<file path="src/rtl/unsigned_adder_carry_serial.sv">
// ---------------------------------------------------------------------------
// unsigned_adder_carry_serial
//
// Bit-serial unsigned adder with carry-in and carry-out. It computes
// {co, res} = a + b + ci one bit per clock, LSB first, so the datapath costs a
// single full adder plus shift registers instead of a WIDTH-bit carry chain.
// It is the additive counterpart of the serial subtractor-with-borrow.
//
// Parameters:
//   WIDTH  operand/result width in bits (must be >= 2)
//   CNT_W  bit-counter width (2**CNT_W must exceed WIDTH)
//
// Ports:
//   clk    in   system clock, rising-edge active
//   rst_n  in   asynchronous reset, active-low; aborts any operation in flight
//   start  in   request, accepted in IDLE or FIN
//   a, b   in   operands, sampled only when start is accepted
//   ci     in   carry-in, sampled only when start is accepted
//   busy   out  high while an addition is in progress
//   done   out  one-cycle pulse; res/co are valid from this cycle
//   res    out  registered sum modulo 2**WIDTH, holds until the next completion
//   co     out  registered carry-out (bit WIDTH of a + b + ci)
// ---------------------------------------------------------------------------
module unsigned_adder_carry_serial #(
  parameter int WIDTH = 8,
  parameter int CNT_W = 4
) (
  input  logic             clk,
  input  logic             rst_n,
  input  logic             start,
  input  logic [WIDTH-1:0] a,
  input  logic [WIDTH-1:0] b,
  input  logic             ci,
  output logic             busy,
  output logic             done,
  output logic [WIDTH-1:0] res,
  output logic             co
);

  typedef enum logic [1:0] {
    IDLE = 2'd0,
    RUN  = 2'd1,
    FIN  = 2'd2
  } state_t;

  localparam logic [CNT_W-1:0] LAST_BIT = CNT_W'(WIDTH - 1);

  state_t           state;
  logic [WIDTH-1:0] a_sh;
  logic [WIDTH-1:0] b_sh;
  logic [WIDTH-1:0] s_sh;
  logic             carry;
  logic [CNT_W-1:0] cnt;

  logic             sum_bit;
  logic             carry_next;
  logic [WIDTH-1:0] s_next;

  // One full adder on the current LSBs. s_next is the sum shift register as
  // it will look after this bit, which lets the final edge copy the complete
  // sum straight into res without an extra cycle.
  always_comb begin
    sum_bit    = a_sh[0] ^ b_sh[0] ^ carry;
    carry_next = (a_sh[0] & b_sh[0]) | (a_sh[0] & carry) | (b_sh[0] & carry);
    s_next     = {sum_bit, s_sh[WIDTH-1:1]};
  end

  // Control FSM and datapath share one block so busy/done/res/co are all
  // registered. FIN accepts a new start so operations can run back-to-back,
  // while a start seen during RUN is simply not looked at.
  always_ff @(posedge clk or negedge rst_n) begin
    if (!rst_n) begin
      state <= IDLE;
      busy  <= 1'b0;
      done  <= 1'b0;
      res   <= '0;
      co    <= 1'b0;
      a_sh  <= '0;
      b_sh  <= '0;
      s_sh  <= '0;
      carry <= 1'b0;
      cnt   <= '0;
    end else begin
      case (state)
        IDLE, FIN: begin
          done <= 1'b0;
          if (start) begin
            a_sh  <= a;
            b_sh  <= b;
            carry <= ci;
            s_sh  <= '0;
            cnt   <= '0;
            busy  <= 1'b1;
            state <= RUN;
          end else begin
            busy  <= 1'b0;
            state <= IDLE;
          end
        end

        RUN: begin
          a_sh  <= a_sh >> 1;
          b_sh  <= b_sh >> 1;
          carry <= carry_next;
          s_sh  <= s_next;
          cnt   <= cnt + CNT_W'(1);
          // The last bit is consumed on this edge; publish the result now.
          if (cnt == LAST_BIT) begin
            res   <= s_next;
            co    <= carry_next;
            busy  <= 1'b0;
            done  <= 1'b1;
            state <= FIN;
          end
        end

        default: begin
          busy  <= 1'b0;
          done  <= 1'b0;
          state <= IDLE;
        end
      endcase
    end
  end

endmodule

</file>
<file path="config.mk">
export PLATFORM = ihp-sg13g2
export DESIGN_NAME = unsigned_adder_carry_serial
export DESIGN_NICKNAME = d
export VERILOG_FILES = /design/src/rtl/unsigned_adder_carry_serial.sv
export SDC_FILE = /design/constraint.sdc
export NUM_CORES = 1
export LEC_CHECK = 0
export ABC_AREA = 0
export BUFFER_PORTS_ARGS = -buffer_cell sg13g2_buf_2
export CORE_AREA = 17 17 141 108
export CTS_CLUSTER_SIZE = 7
export DETAILED_ROUTE_END_ITERATION = 6
export DIE_AREA = 0 0 158 125
export PLACE_DENSITY = 0.54
export SLEW_MARGIN = 20
export SYNTH_ARGS = -nofsm -noshare
export SYNTH_HDL_FRONTEND = slang
export SYNTH_SLANG_ARGS = --single-unit
</file>
<file path="constraint.sdc">
create_clock -name clk -period 2.53 [get_ports clk]
set_input_delay 0 -clock clk [delete_from_list [all_inputs] [get_ports clk]]
set_output_delay 0 -clock clk [all_outputs]
set_load 0.02 [all_outputs]
</file>
==> impl_metrics.prom, run 1 <==
# TYPE chip_impl_metric gauge
chip_impl_metric{name="placeable_area",unit="mm2"} 0.0107
chip_impl_metric{name="gp_congestion",unit=""} 0.469
chip_impl_metric{name="average_cell_area_after_synthesis",unit="um2"} 23.3
chip_impl_metric{name="post-route-period-util",unit="%"} 45.4
chip_impl_metric{name="row_count",unit=""} 23
chip_impl_metric{name="data_arrival_critical_path",unit="ns"} 1.26
chip_impl_metric{name="p_clk_share",unit="%"} 12.4
chip_impl_metric{name="grt_pass1_wl",unit="um"} 8040
chip_impl_metric{name="finalHoldViolCount",unit=""} 0
chip_impl_metric{name="netlist_instances",unit=""} 136
chip_impl_metric{name="synth_seq_area_share",unit="%"} 60.2
chip_impl_metric{name="fin_hold_ws",unit="ns"} 0.0482
chip_impl_metric{name="report.power.total",unit="mW"} 2.15
chip_impl_metric{name="grt_overflow",unit=""} 0
chip_impl_metric{name="worstSkewPairLatency",unit="ns"} 0.23
chip_impl_metric{name="worst_clock_skew",unit="ns"} 0.00339
chip_impl_metric{name="drv_cap",unit=""} 0
chip_impl_metric{name="max_freq",unit="MHz"} 871
chip_impl_info{name="timing.hold.worst.start",value="b[4]"} 1
chip_impl_info{name="critical_path.endpoint_type",value="register"} 1
chip_impl_metric{name="track_usage",unit="%"} 3.82
chip_impl_metric{name="vias_per_cell",unit=""} 5.92
chip_impl_metric{name="area_growth",unit="%"} 14.7
chip_impl_metric{name="taps",unit=""} 0
chip_impl_metric{name="setup-violations-final",unit=""} 0
chip_impl_metric{name="filler_cell_count",unit=""} 691
chip_impl_info{name="rsz0062_at_grt",value="false"} 1
chip_impl_metric{name="average_detailed_routed_wire_length_per_instance",unit="um"} 28.2
chip_impl_metric{name="cts_inserted_buffers",unit=""} 9
chip_impl_metric{name="slew_violations",unit=""} 0
chip_impl_info{name="r2r-start",value="state[0]"} 1
chip_impl_metric{name="detail_route.drc_violations",unit=""} 0
chip_impl_info{name="worstHoldPathType",value="input pin to register"} 1
chip_impl_metric{name="final_net_count",unit=""} 207
chip_impl_metric{name="cts_resized",unit=""} 0
chip_impl_metric{name="multi_input_comb_area",unit="mm2"} 0.00114
chip_impl_info{name="crit_type",value="register to register"} 1
chip_impl_metric{name="power.sequential.fraction",unit="%"} 59.5
chip_impl_metric{name="antenna_cells",unit=""} 0
chip_impl_metric{name="pin_count",unit=""} 31
chip_impl_metric{name="sequential_cell_area_in_the_final_layout",unit="mm2"} 0.00191
chip_impl_metric{name="grt_pass1_vias",unit=""} 1259
chip_impl_metric{name="syn-cell-area",unit="mm2"} 0.00318
chip_impl_metric{name="worstPathRequired",unit="ns"} 2.64
chip_impl_metric{name="actual_transition_at_the_worst_max_transition_pin",unit="ns"} 0.273
chip_impl_metric{name="detail_route.iter0.violations",unit=""} 37
chip_impl_metric{name="power.combinational.fraction",unit="%"} 28.1
chip_impl_metric{name="drt_first_pass_iters",unit=""} 3
chip_impl_metric{name="slew-limit-headroom",unit="%"} 89.1
chip_impl_metric{name="clock_path_buffers",unit=""} 2
chip_impl_metric{name="synth_nets",unit=""} 156
chip_impl_info{name="tritoncts",value="built"} 1
chip_impl_metric{name="hpwlAfterDp",unit="um"} 4030
chip_impl_metric{name="number_of_synthesized_register_bits",unit=""} 39
chip_impl_metric{name="internal_power_consumption",unit="mW"} 1.65
chip_impl_metric{name="pwr_cell_area",unit="mW/mm2"} 590
chip_impl_metric{name="initial_utilization",unit="%"} 29.6
chip_impl_metric{name="max_fanout_violation_count",unit=""} 0
chip_impl_info{name="status",value="completed"} 1
chip_impl_metric{name="timing.final.crit_period",unit="ns"} 1.15
chip_impl_metric{name="leakage",unit="nW"} 461
chip_impl_info{name="clock-root-buffer",value="sg13g2_buf_4"} 1
chip_impl_metric{name="ys_warn_count",unit=""} 1
chip_impl_info{name="critical_path.startpoint",value="state[0]"} 1
chip_impl_metric{name="maximum_number_of_pins_on_one_net_before_global_route_repair",unit=""} 9
chip_impl_metric{name="tritoncts_sinks",unit=""} 39
chip_impl_metric{name="die-area",unit="mm2"} 0.0198
chip_impl_metric{name="die_height",unit="um"} 125
chip_impl_info{name="critical_path.startpoint_type",value="register"} 1
chip_impl_metric{name="clk_pin_slew_worst_paths",unit="ns"} 0.04
chip_impl_metric{name="power.ir.vdd_worst",unit="V"} 0.00447
chip_impl_metric{name="power.share.switching",unit="%"} 23.2
chip_impl_metric{name="dr_total_vias",unit=""} 1102
chip_impl_metric{name="switchingPower",unit="mW"} 0.498
chip_impl_metric{name="finish.utilization",unit="%"} 34.0
chip_impl_metric{name="worst-path-max-fanout",unit=""} 7
chip_impl_metric{name="clock_tree.htree_level_count",unit=""} 3
chip_impl_metric{name="die_x",unit="um"} 158
chip_impl_metric{name="drt.antenna.violating_nets",unit=""} 0
chip_impl_metric{name="io_buffers",unit=""} 30
chip_impl_metric{name="fin_tns_setup",unit="ns"} 0
chip_impl_metric{name="drive_above_1_share",unit="%"} 22.0
chip_impl_metric{name="synth_cell_type_count",unit=""} 22
chip_impl_metric{name="cts.hold.buffers_added",unit=""} 4
chip_impl_metric{name="routed_wirelength",unit="um"} 5240
chip_impl_metric{name="initial_antenna_violation_count",unit=""} 0
chip_impl_metric{name="total_setup_buffers_inserted_after_cts",unit=""} 0
==> critical path, stage by stage, from the launching register on <==
cell	delay, ns
sg13g2_dfrbpq_1	0.21
sg13g2_nand2b_1	0.17
sg13g2_nor3_2	0.20
sg13g2_buf_1	0.25
sg13g2_mux2_1	0.20
==> path summary, 6_finish.rpt <==
kind,to,slack [ns],cells past startpoint
hold reg to reg,s_sh[1],0.29,2
setup reg to reg,co,1.38,4
hold / removal,b_sh[4],0.05,3
max in group asynchronous,res[6],1.66,4
min in group asynchronous,res[5],0.36,2
setup / recovery,co,1.38,4
==> sequential cells by signal, summed over array words and instances, names as in the netlist <==
| signal | count |
|---|---|
| b_sh | 8 |
| co | 1 |
| done | 1 |
| carry | 1 |
| state | 1 |
| cnt | 4 |
| a_sh | 8 |
| res | 8 |
| s_sh | 7 |
==> cells by family (layout without fill, tap and decap cells) <==
logic type             after synthesis  after routing  synth area share [%]
buffers and inverters               12             62                  4.06
multiplexers                        38             38                  21.7
AND/OR/NAND/NOR                     28             28                  8.06
AO/OA/AOI/OAI                       17             17                  5.09
flip-flops                          39             39                  60.2
XOR/XNOR                             2              2                 0.914
==> routing by layer <==
layer | vias to the layer above | routed length, um | GRT usage [%]
Metal4 | 0 | 0 | 0
Metal3 | 0 | 2630 | 7.05
Metal2 | 494 | 2620 | 8.33
Metal1 | 608 | - | -
Metal5 | - | 0 | 0
==> cell type report <==
type                            instances  share of cell area (%)
Clock buffer                            9                    3.59
Clock inverter                          1                   0.149
Multi-Input combinational cell         85                    31.2
Timing Repair Buffer                   47                    11.9
Inverter                                5                   0.747
Sequential cell                        39                    52.5
==> through the flow <==
step,setup slack [ns],instance area (um2),cells
3_5_place_dp,1.40,3440,172
3_3_place_gp,1.42,3440,172
2_1_floorplan,1.60,3180,136
4_1_cts,1.38,3640,186
6_report,1.38,3640,186
5_1_grt,1.29,3640,186
==> power groups by stage <==
stage | registers (mW) | clock network, mW | logic [mW]
3_3_place_gp | 1.29 | 0 | 0.606
5_1_grt | 1.31 | 0.295 | 0.669
2_1_floorplan | 1.31 | 0 | 0.435
3_5_place_dp | 1.29 | 0 | 0.614
4_1_cts | 1.28 | 0.273 | 0.619
6_report | 1.28 | 0.267 | 0.602
==> cells in the mapped netlist <==
library cell / n / share of area [%]
sg13g2_dfrbpq_1: 39 / 60
sg13g2_mux2_1: 38 / 22
sg13g2_o21ai_1: 11 / 3.1
sg13g2_nand2_1: 8 / 1.8
sg13g2_nand3_1: 7 / 2.0
sg13g2_inv_1: 5 / 0.86
sg13g2_a21oi_1: 4 / 1.1
sg13g2_a21o_1: 2 / 0.80
sg13g2_buf_2: 2 / 0.57
sg13g2_buf_4: 2 / 0.91
sg13g2_buf_8: 2 / 1.5
sg13g2_nand2b_1: 2 / 0.57
sg13g2_nor2_1: 2 / 0.46
sg13g2_nor2b_1: 2 / 0.57
sg13g2_or3_1: 2 / 0.80
sg13g2_xnor2_1: 2 / 0.91
sg13g2_and2_1: 1 / 0.29
sg13g2_and3_1: 1 / 0.40
sg13g2_buf_1: 1 / 0.23
sg13g2_nand2_2: 1 / 0.34
sg13g2_nor3_2: 1 / 0.51
sg13g2_or2_1: 1 / 0.29
==> cell usage in the layout (no fill, tap or decap) <==
| master | n |
|---|---|
| sg13g2_nand2_2 | 1 |
| sg13g2_nor3_2 | 1 |
| sg13g2_or2_1 | 1 |
| sg13g2_buf_4 | 9 |
| sg13g2_nand2_1 | 8 |
| sg13g2_buf_2 | 30 |
| sg13g2_a21o_1 | 2 |
| sg13g2_buf_1 | 13 |
| sg13g2_or3_1 | 2 |
| sg13g2_dfrbpq_1 | 39 |
| sg13g2_nand2b_1 | 2 |
| sg13g2_and2_1 | 1 |
| sg13g2_inv_1 | 6 |
| sg13g2_a21oi_1 | 4 |
| sg13g2_nor2b_1 | 2 |
| sg13g2_and3_1 | 1 |
| sg13g2_nand3_1 | 7 |
| sg13g2_o21ai_1 | 11 |
| sg13g2_nor2_1 | 2 |
| sg13g2_dlygate4sd3_1 | 4 |
| sg13g2_xnor2_1 | 2 |
| sg13g2_mux2_1 | 38 |
(Power assumes the default switching activity.)
==> run 2: changes to the inputs <==
PLACE_DENSITY = 0.55   (was 0.54)
clock period = 1 ns   (was 2.53 ns; I/O delays follow)
==> run 2 against run 1 <==
  * Wire length fell by 2.7%
  * Clock power rose to 2.5 times the previous value
  * Worst setup slack got worse by 1.3 ns
  * Sequential share of layout area down 0.95 points
  * Count of clock-buffer cells in the layout is the same
  * Core utilization is 0.63 points higher
  * Combinational power rose to 2.7 times the previous value
  * Critical path type unchanged
  * Largest cell class unchanged
  * Highest routed layer is now Metal4
==> impl_metrics.prom, run 2 (synthesized netlist as in run 1, its figures left out) <==
# TYPE chip_impl_metric gauge
chip_impl_info{name="worstHoldPathType",value="input pin to async pin"} 1
chip_impl_metric{name="placeable_area",unit="mm2"} 0.0107
chip_impl_metric{name="drt_first_pass_iters",unit=""} 4
chip_impl_metric{name="die-area",unit="mm2"} 0.0198
chip_impl_metric{name="slew-limit-headroom",unit="%"} 88.4
chip_impl_metric{name="finish.utilization",unit="%"} 34.6
chip_impl_metric{name="power.ir.vdd_worst",unit="V"} 0.0139
chip_impl_metric{name="sequential_cell_area_in_the_final_layout",unit="mm2"} 0.00191
chip_impl_metric{name="tritoncts_sinks",unit=""} 39
chip_impl_metric{name="drive_above_1_share",unit="%"} 26.0
chip_impl_metric{name="initial_utilization",unit="%"} 29.6
chip_impl_metric{name="detail_route.drc_violations",unit=""} 0
chip_impl_metric{name="cts_inserted_buffers",unit=""} 9
chip_impl_info{name="layout_common_cells",value="sg13g2_dfrbpq_1 (39), sg13g2_mux2_1 (38), sg13g2_buf_2 (36)"} 1
chip_impl_metric{name="clock_path_buffers",unit=""} 2
chip_impl_metric{name="worst-path-max-fanout",unit=""} 8
chip_impl_metric{name="post-route-period-util",unit="%"} 91.2
chip_impl_metric{name="data_arrival_critical_path",unit="ns"} 1.02
chip_impl_metric{name="layoutNonFillerInstCount",unit=""} 192
chip_impl_metric{name="initial_antenna_violation_count",unit=""} 0
chip_impl_info{name="status",value="completed"} 1
chip_impl_metric{name="grt_overflow",unit=""} 0
chip_impl_metric{name="hpwlAfterDp",unit="um"} 3820
chip_impl_metric{name="antenna_cells",unit=""} 0
chip_impl_metric{name="power.share.switching",unit="%"} 23.1
chip_impl_metric{name="maximum_number_of_pins_on_one_net_before_global_route_repair",unit=""} 9
chip_impl_metric{name="drt.antenna.violating_nets",unit=""} 0
chip_impl_metric{name="timing.final.crit_period",unit="ns"} 0.912
chip_impl_metric{name="report.power.total",unit="mW"} 5.51
chip_impl_metric{name="max_fanout_violation_count",unit=""} 0
chip_impl_metric{name="routed_wirelength",unit="um"} 5100
chip_impl_metric{name="switchingPower",unit="mW"} 1.27
chip_impl_info{name="rsz0062_at_grt",value="true"} 1
chip_impl_metric{name="filler_cell_count",unit=""} 689
chip_impl_info{name="crit_type",value="register to register"} 1
chip_impl_metric{name="track_usage",unit="%"} 3.79
chip_impl_metric{name="row_count",unit=""} 23
chip_impl_metric{name="metal2Wirelength",unit="um"} 2630
chip_impl_metric{name="worstPathRequired",unit="ns"} 1.11
chip_impl_metric{name="average_detailed_routed_wire_length_per_instance",unit="um"} 26.6
chip_impl_metric{name="multi_input_comb_area",unit="mm2"} 0.00114
chip_impl_info{name="critical_path.endpoint_type",value="register"} 1
chip_impl_info{name="clock-root-buffer",value="sg13g2_buf_4"} 1
chip_impl_metric{name="max_freq",unit="MHz"} 1100
chip_impl_metric{name="pin_count",unit=""} 31
chip_impl_info{name="tritoncts",value="built"} 1
chip_impl_metric{name="worst_clock_skew",unit="ns"} 0.00481
chip_impl_metric{name="finalHoldViolCount",unit=""} 0
chip_impl_metric{name="taps",unit=""} 0
chip_impl_metric{name="die_x",unit="um"} 158
chip_impl_metric{name="internal_power_consumption",unit="mW"} 4.24
chip_impl_metric{name="setup-violations-final",unit=""} 0
chip_impl_metric{name="io_buffers",unit=""} 30
chip_impl_metric{name="drv_cap",unit=""} 0
chip_impl_metric{name="worstRegToRegCells",unit=""} 5
chip_impl_metric{name="die_height",unit="um"} 125
chip_impl_info{name="leading_cell_type_in_the_layout_fill_and_taps_excluded",value="sg13g2_dfrbpq_1"} 1
chip_impl_info{name="largestRegisters",value="a_sh x8, b_sh x8, res x8"} 1
chip_impl_metric{name="clk_pin_slew_worst_paths",unit="ns"} 0.04
chip_impl_metric{name="pwr_cell_area",unit="mW/mm2"} 1490
chip_impl_metric{name="actual_transition_at_the_worst_max_transition_pin",unit="ns"} 0.291
chip_impl_metric{name="p_clk_share",unit="%"} 12.3
chip_impl_metric{name="grt_pass1_wl",unit="um"} 8140
chip_impl_metric{name="power.sequential.fraction",unit="%"} 58.4
chip_impl_metric{name="gp_congestion",unit=""} 0.479
chip_impl_metric{name="leakage",unit="nW"} 457
chip_impl_metric{name="dr_wl_metal3",unit="um"} 2460
chip_impl_metric{name="worstSkewPairLatency",unit="ns"} 0.23
chip_impl_metric{name="grt_pass1_vias",unit=""} 1288
chip_impl_metric{name="area_growth",unit="%"} 16.8
chip_impl_metric{name="post-place-cells",unit=""} 179
chip_impl_metric{name="placed_cell_area",unit="mm2"} 0.00351
chip_impl_metric{name="power.combinational.fraction",unit="%"} 29.4
chip_impl_metric{name="slew_violations",unit=""} 0
chip_impl_metric{name="clock_tree.htree_level_count",unit=""} 3
chip_impl_info{name="critical_path.startpoint_type",value="register"} 1
chip_impl_metric{name="wl_metal4",unit="um"} 10
chip_impl_metric{name="vias_per_cell",unit=""} 5.85
chip_impl_metric{name="fin_tns_setup",unit="ns"} 0
chip_impl_metric{name="detail_route.iter0.violations",unit=""} 26
chip_impl_metric{name="layout.cell_area.non_filler",unit="mm2"} 0.00371
chip_impl_metric{name="dr_total_vias",unit=""} 1123
chip_impl_metric{name="final_net_count",unit=""} 213
==> run 2: cell count changes in the layout (fill, tap and decap cells not counted), sizes merged <==
cell	change
buf	+7
dlygate4sd3	-1
==> run 2: area by class of cell <==
class                   instances  area share [%]
repair buffers                 53            13.5
multi-input cells              85            30.6
inverters                       5           0.734
clock inverters                 1           0.147
flip-flops and latches         39            51.5
clock buffers                   9            3.52
==> run 2: layer usage <==
layer / share of wire (%) / GRT usage [%] / vias to the layer above
Metal5: 0 / 0 / -
Metal4: 0.20 / 0 / 0
Metal3: 48 / 6.74 / 4
Metal2: 52 / 8.58 / 497
Metal1: - / - / 622
==> run 2: final timing paths <==
| check | slack [ns] | endpoint | from |
|---|---|---|---|
| worst max-delay path | 0.09 | cnt[2] | state[0] |
| worst min-delay path | 0.02 | done | rst_n |
| worst max register to register | 0.09 | cnt[2] | state[0] |
| worst min register to register | 0.30 | s_sh[1] | s_sh[1] |
| max in group asynchronous | 0.68 | b_sh[7] | rst_n |
| min in group clk | 0.05 | a_sh[1] | a[1] |
==> run 2: timing repair <==
item | CTS | global route
setup buffers | 0 | 0
hold buffers | 3 | 0
hold endpoints to repair | 3 | 0
resized for setup | 0 | 2
endpoints found under the setup margin | 0 | 1
==> run 2: metrics by stage <==
stage                     setup slack, ns  hold slack (ns)
after floorplan                    0.0703           0.0956
after global placement             0.0996            0.164
after detailed placement           0.0889            0.165
after CTS                          0.0800           0.0197
after global routing             -0.00165           0.0205
final                              0.0880           0.0224
==> run 2: power by group through the flow <==
stage               sequential, mW  clock, mW  combinational (mW)
floorplan                     3.31          0                1.10
global placement              3.25          0                1.63
detailed placement            3.25          0                1.62
CTS                           3.23      0.692                1.64
global route                  3.28      0.754                1.79
finish                        3.22      0.676                1.62
==> run 2: worst max-delay path: stages, from the launching register on <==
cell	delay, ns
sg13g2_dfrbpq_1	0.22
sg13g2_nand2b_1	0.11
sg13g2_buf_2	0.14
sg13g2_buf_1	0.14
sg13g2_o21ai_1	0.11
sg13g2_a21oi_1	0.07
==> run 3: changes to the inputs <==
CORE_AREA = 17 17 114 88   (was 17 17 141 108)
DIE_AREA = 0 0 131 105   (was 0 0 158 125)
PLACE_DENSITY = 0.82   (was 0.55)
==> run 3 against run 2 <==
  * Count of clock-buffer cells in the layout unchanged
  * Design area down 0.15%
  * Non-clock buffer count down 1
  * Register-to-register slack worse by 0.04 ns
  * Worst setup slack worse by 0.036 ns
  * Total power up 0.26%
==> impl_metrics.prom, run 3 (synthesized netlist as in run 1, its figures left out) <==
# TYPE chip_impl_metric gauge
chip_impl_info{name="status",value="completed"} 1
chip_impl_metric{name="vias_per_cell",unit=""} 5.88
chip_impl_metric{name="drive_above_1_share",unit="%"} 25.7
chip_impl_info{name="layout_common_cells",value="sg13g2_dfrbpq_1 (39), sg13g2_mux2_1 (38), sg13g2_buf_2 (36)"} 1
chip_impl_metric{name="gp_congestion",unit=""} 0.487
chip_impl_metric{name="max_fanout_violation_count",unit=""} 0
chip_impl_info{name="master_of_the_slowest_instance_on_the_critical_path",value="sg13g2_dfrbpq_1"} 1
chip_impl_metric{name="worstSkewPairLatency",unit="ns"} 0.22
chip_impl_metric{name="data_arrival_critical_path",unit="ns"} 1.05
chip_impl_info{name="r2r-start",value="cnt[0]"} 1
chip_impl_metric{name="track_usage",unit="%"} 5.71
chip_impl_metric{name="slew_violations",unit=""} 0
chip_impl_metric{name="row_count",unit=""} 18
chip_impl_metric{name="average_detailed_routed_wire_length_per_instance",unit="um"} 26.2
chip_impl_metric{name="maximum_number_of_pins_on_one_net_before_global_route_repair",unit=""} 9
chip_impl_metric{name="hpwlAfterDp",unit="um"} 3820
chip_impl_metric{name="routed_wirelength",unit="um"} 5010
chip_impl_metric{name="r2r_setup_slack",unit="ns"} 0.05
chip_impl_metric{name="slew-limit-headroom",unit="%"} 90.0
chip_impl_metric{name="finalWorstSetupSlack",unit="ns"} 0.0519
chip_impl_info{name="clock-root-buffer",value="sg13g2_buf_4"} 1
chip_impl_metric{name="filler_cell_count",unit=""} 325
chip_impl_metric{name="leakage",unit="nW"} 206
chip_impl_metric{name="die_height",unit="um"} 105
chip_impl_metric{name="actual_transition_at_the_worst_max_transition_pin",unit="ns"} 0.250
chip_impl_metric{name="initial_antenna_violation_count",unit=""} 0
chip_impl_metric{name="worstPathRequired",unit="ns"} 1.10
chip_impl_metric{name="report.power.total",unit="mW"} 5.53
chip_impl_metric{name="clock_path_buffers",unit=""} 2
chip_impl_metric{name="worstRegToRegCells",unit=""} 4
chip_impl_info{name="tritoncts",value="built"} 1
chip_impl_info{name="worstHoldPathType",value="input pin to async pin"} 1
chip_impl_metric{name="io_buffers",unit=""} 30
chip_impl_metric{name="max_freq",unit="MHz"} 1050
chip_impl_info{name="cp_cell_sequence",value="nand3_1 -> nor3_2 -> buf_1 -> mux2_1"} 1
chip_impl_metric{name="initial_utilization",unit="%"} 48.4
chip_impl_info{name="worst_reg2reg_path_endpoint",value="res[2]"} 1
chip_impl_metric{name="finalHoldViolCount",unit=""} 0
chip_impl_metric{name="grt_overflow",unit=""} 0
chip_impl_info{name="leading_cell_type_in_the_layout_fill_and_taps_excluded",value="sg13g2_dfrbpq_1"} 1
chip_impl_metric{name="area_growth",unit="%"} 16.6
chip_impl_metric{name="clk_pin_slew_worst_paths",unit="ns"} 0.04
chip_impl_metric{name="clock_tree.htree_level_count",unit=""} 3
chip_impl_metric{name="critical_path.max_stage_delay",unit="ns"} 0.23
chip_impl_metric{name="fin_tns_setup",unit="ns"} 0
chip_impl_metric{name="worst-path-max-fanout",unit=""} 6
chip_impl_metric{name="worst_clock_skew",unit="ns"} 0.00546
chip_impl_metric{name="tritoncts_sinks",unit=""} 39
chip_impl_metric{name="taps",unit=""} 0
chip_impl_metric{name="setup-violations-final",unit=""} 0
chip_impl_metric{name="post-route-period-util",unit="%"} 94.8
chip_impl_metric{name="grt_pass1_wl",unit="um"} 8400
chip_impl_metric{name="die_x",unit="um"} 131
chip_impl_metric{name="pwr_cell_area",unit="mW/mm2"} 1490
chip_impl_metric{name="antenna_cells",unit=""} 0
chip_impl_metric{name="timing.final.crit_period",unit="ns"} 0.948
chip_impl_info{name="crit_type",value="register to register"} 1
chip_impl_metric{name="drv_cap",unit=""} 0
chip_impl_metric{name="placed_cell_area",unit="mm2"} 0.00350
chip_impl_metric{name="dr_total_vias",unit=""} 1124
chip_impl_metric{name="drt_first_pass_iters",unit=""} 2
chip_impl_metric{name="final_net_count",unit=""} 212
chip_impl_metric{name="place_worst_setup_slack",unit="ns"} 0.0643
chip_impl_metric{name="detail_route.iter0.violations",unit=""} 84
chip_impl_metric{name="cts_inserted_buffers",unit=""} 9
chip_impl_metric{name="grt_pass1_vias",unit=""} 1280
chip_impl_metric{name="placeable_area",unit="mm2"} 0.00656
chip_impl_info{name="largestRegisters",value="a_sh x8, b_sh x8, res x8"} 1
chip_impl_metric{name="detail_route.drc_violations",unit=""} 0
chip_impl_metric{name="drt.antenna.violating_nets",unit=""} 0
chip_impl_metric{name="die-area",unit="mm2"} 0.0138
chip_impl_metric{name="finish.utilization",unit="%"} 56.4
chip_impl_info{name="critical_path.endpoint_type",value="register"} 1
chip_impl_metric{name="layout.cell_area.non_filler",unit="mm2"} 0.00370
chip_impl_metric{name="power.ir.vdd_worst",unit="V"} 0.0114
chip_impl_metric{name="pin_count",unit=""} 31
chip_impl_info{name="critical_path.startpoint_type",value="register"} 1
[run 3: stage by stage]
stage | hold slack (ns) | cells
floorplan | 0.0956 | 136
global placement | 0.163 | 177
detailed placement | 0.168 | 177
CTS | 0.0293 | 190
global route | 0.0246 | 191
finish | 0.0367 | 191
[run 3: worst max path at each step]
stage / endpoint / slack (ns) / from
2_1_floorplan: a_sh[5] / 0.07 / state[0]
3_3_place_gp: a_sh[5] / 0.07 / done
3_5_place_dp: res[1] / 0.06 / cnt[0]
4_1_cts: res[1] / 0.05 / cnt[0]
5_1_grt: res[2] / -0.004 / cnt[0]
6_report: res[2] / 0.05 / cnt[0]
[run 3: timing repair]
action,4_1_cts,5_1_grt
setup buffers,0,1
hold buffers,3,0
resized for setup,0,3
hold endpoints to repair,3,0
endpoints found under the setup margin,0,16
[run 3: report_power, final]
part	internal, mW	switching [mW]
registers	3.00	0.252
logic	0.883	0.724
clock network	0.332	0.333
total	4.22	1.31
[run 3: metal layers]
layer | global-route usage (%) | wire, um | vias up | part of all wire [%]
Metal5 | 0 | 0 | - | 0
Metal4 | 0 | 29 | 0 | 0.58
Metal3 | 8.75 | 2190 | 6 | 44
Metal2 | 15.0 | 2790 | 503 | 56
Metal1 | - | - | 615 | -
[run 3: worst max-delay path: cells and delay by family (launching register included)]
family | cells | cell delay (ns)
AND/OR/NAND/NOR | 2 | 0.26
flip-flops | 1 | 0.23
multiplexers | 1 | 0.18
buffers and inverters | 1 | 0.16
[run 3: final cells by class]
class                      instances  area (um2)  area share (%)
sequential                        39        1910            51.6
inverter                           5        27.2           0.735
multi-input combinational         85        1140            30.7
timing repair buffer              52         494            13.3
clock buffer                       9         131            3.53
clock inverter                     1        5.44           0.147
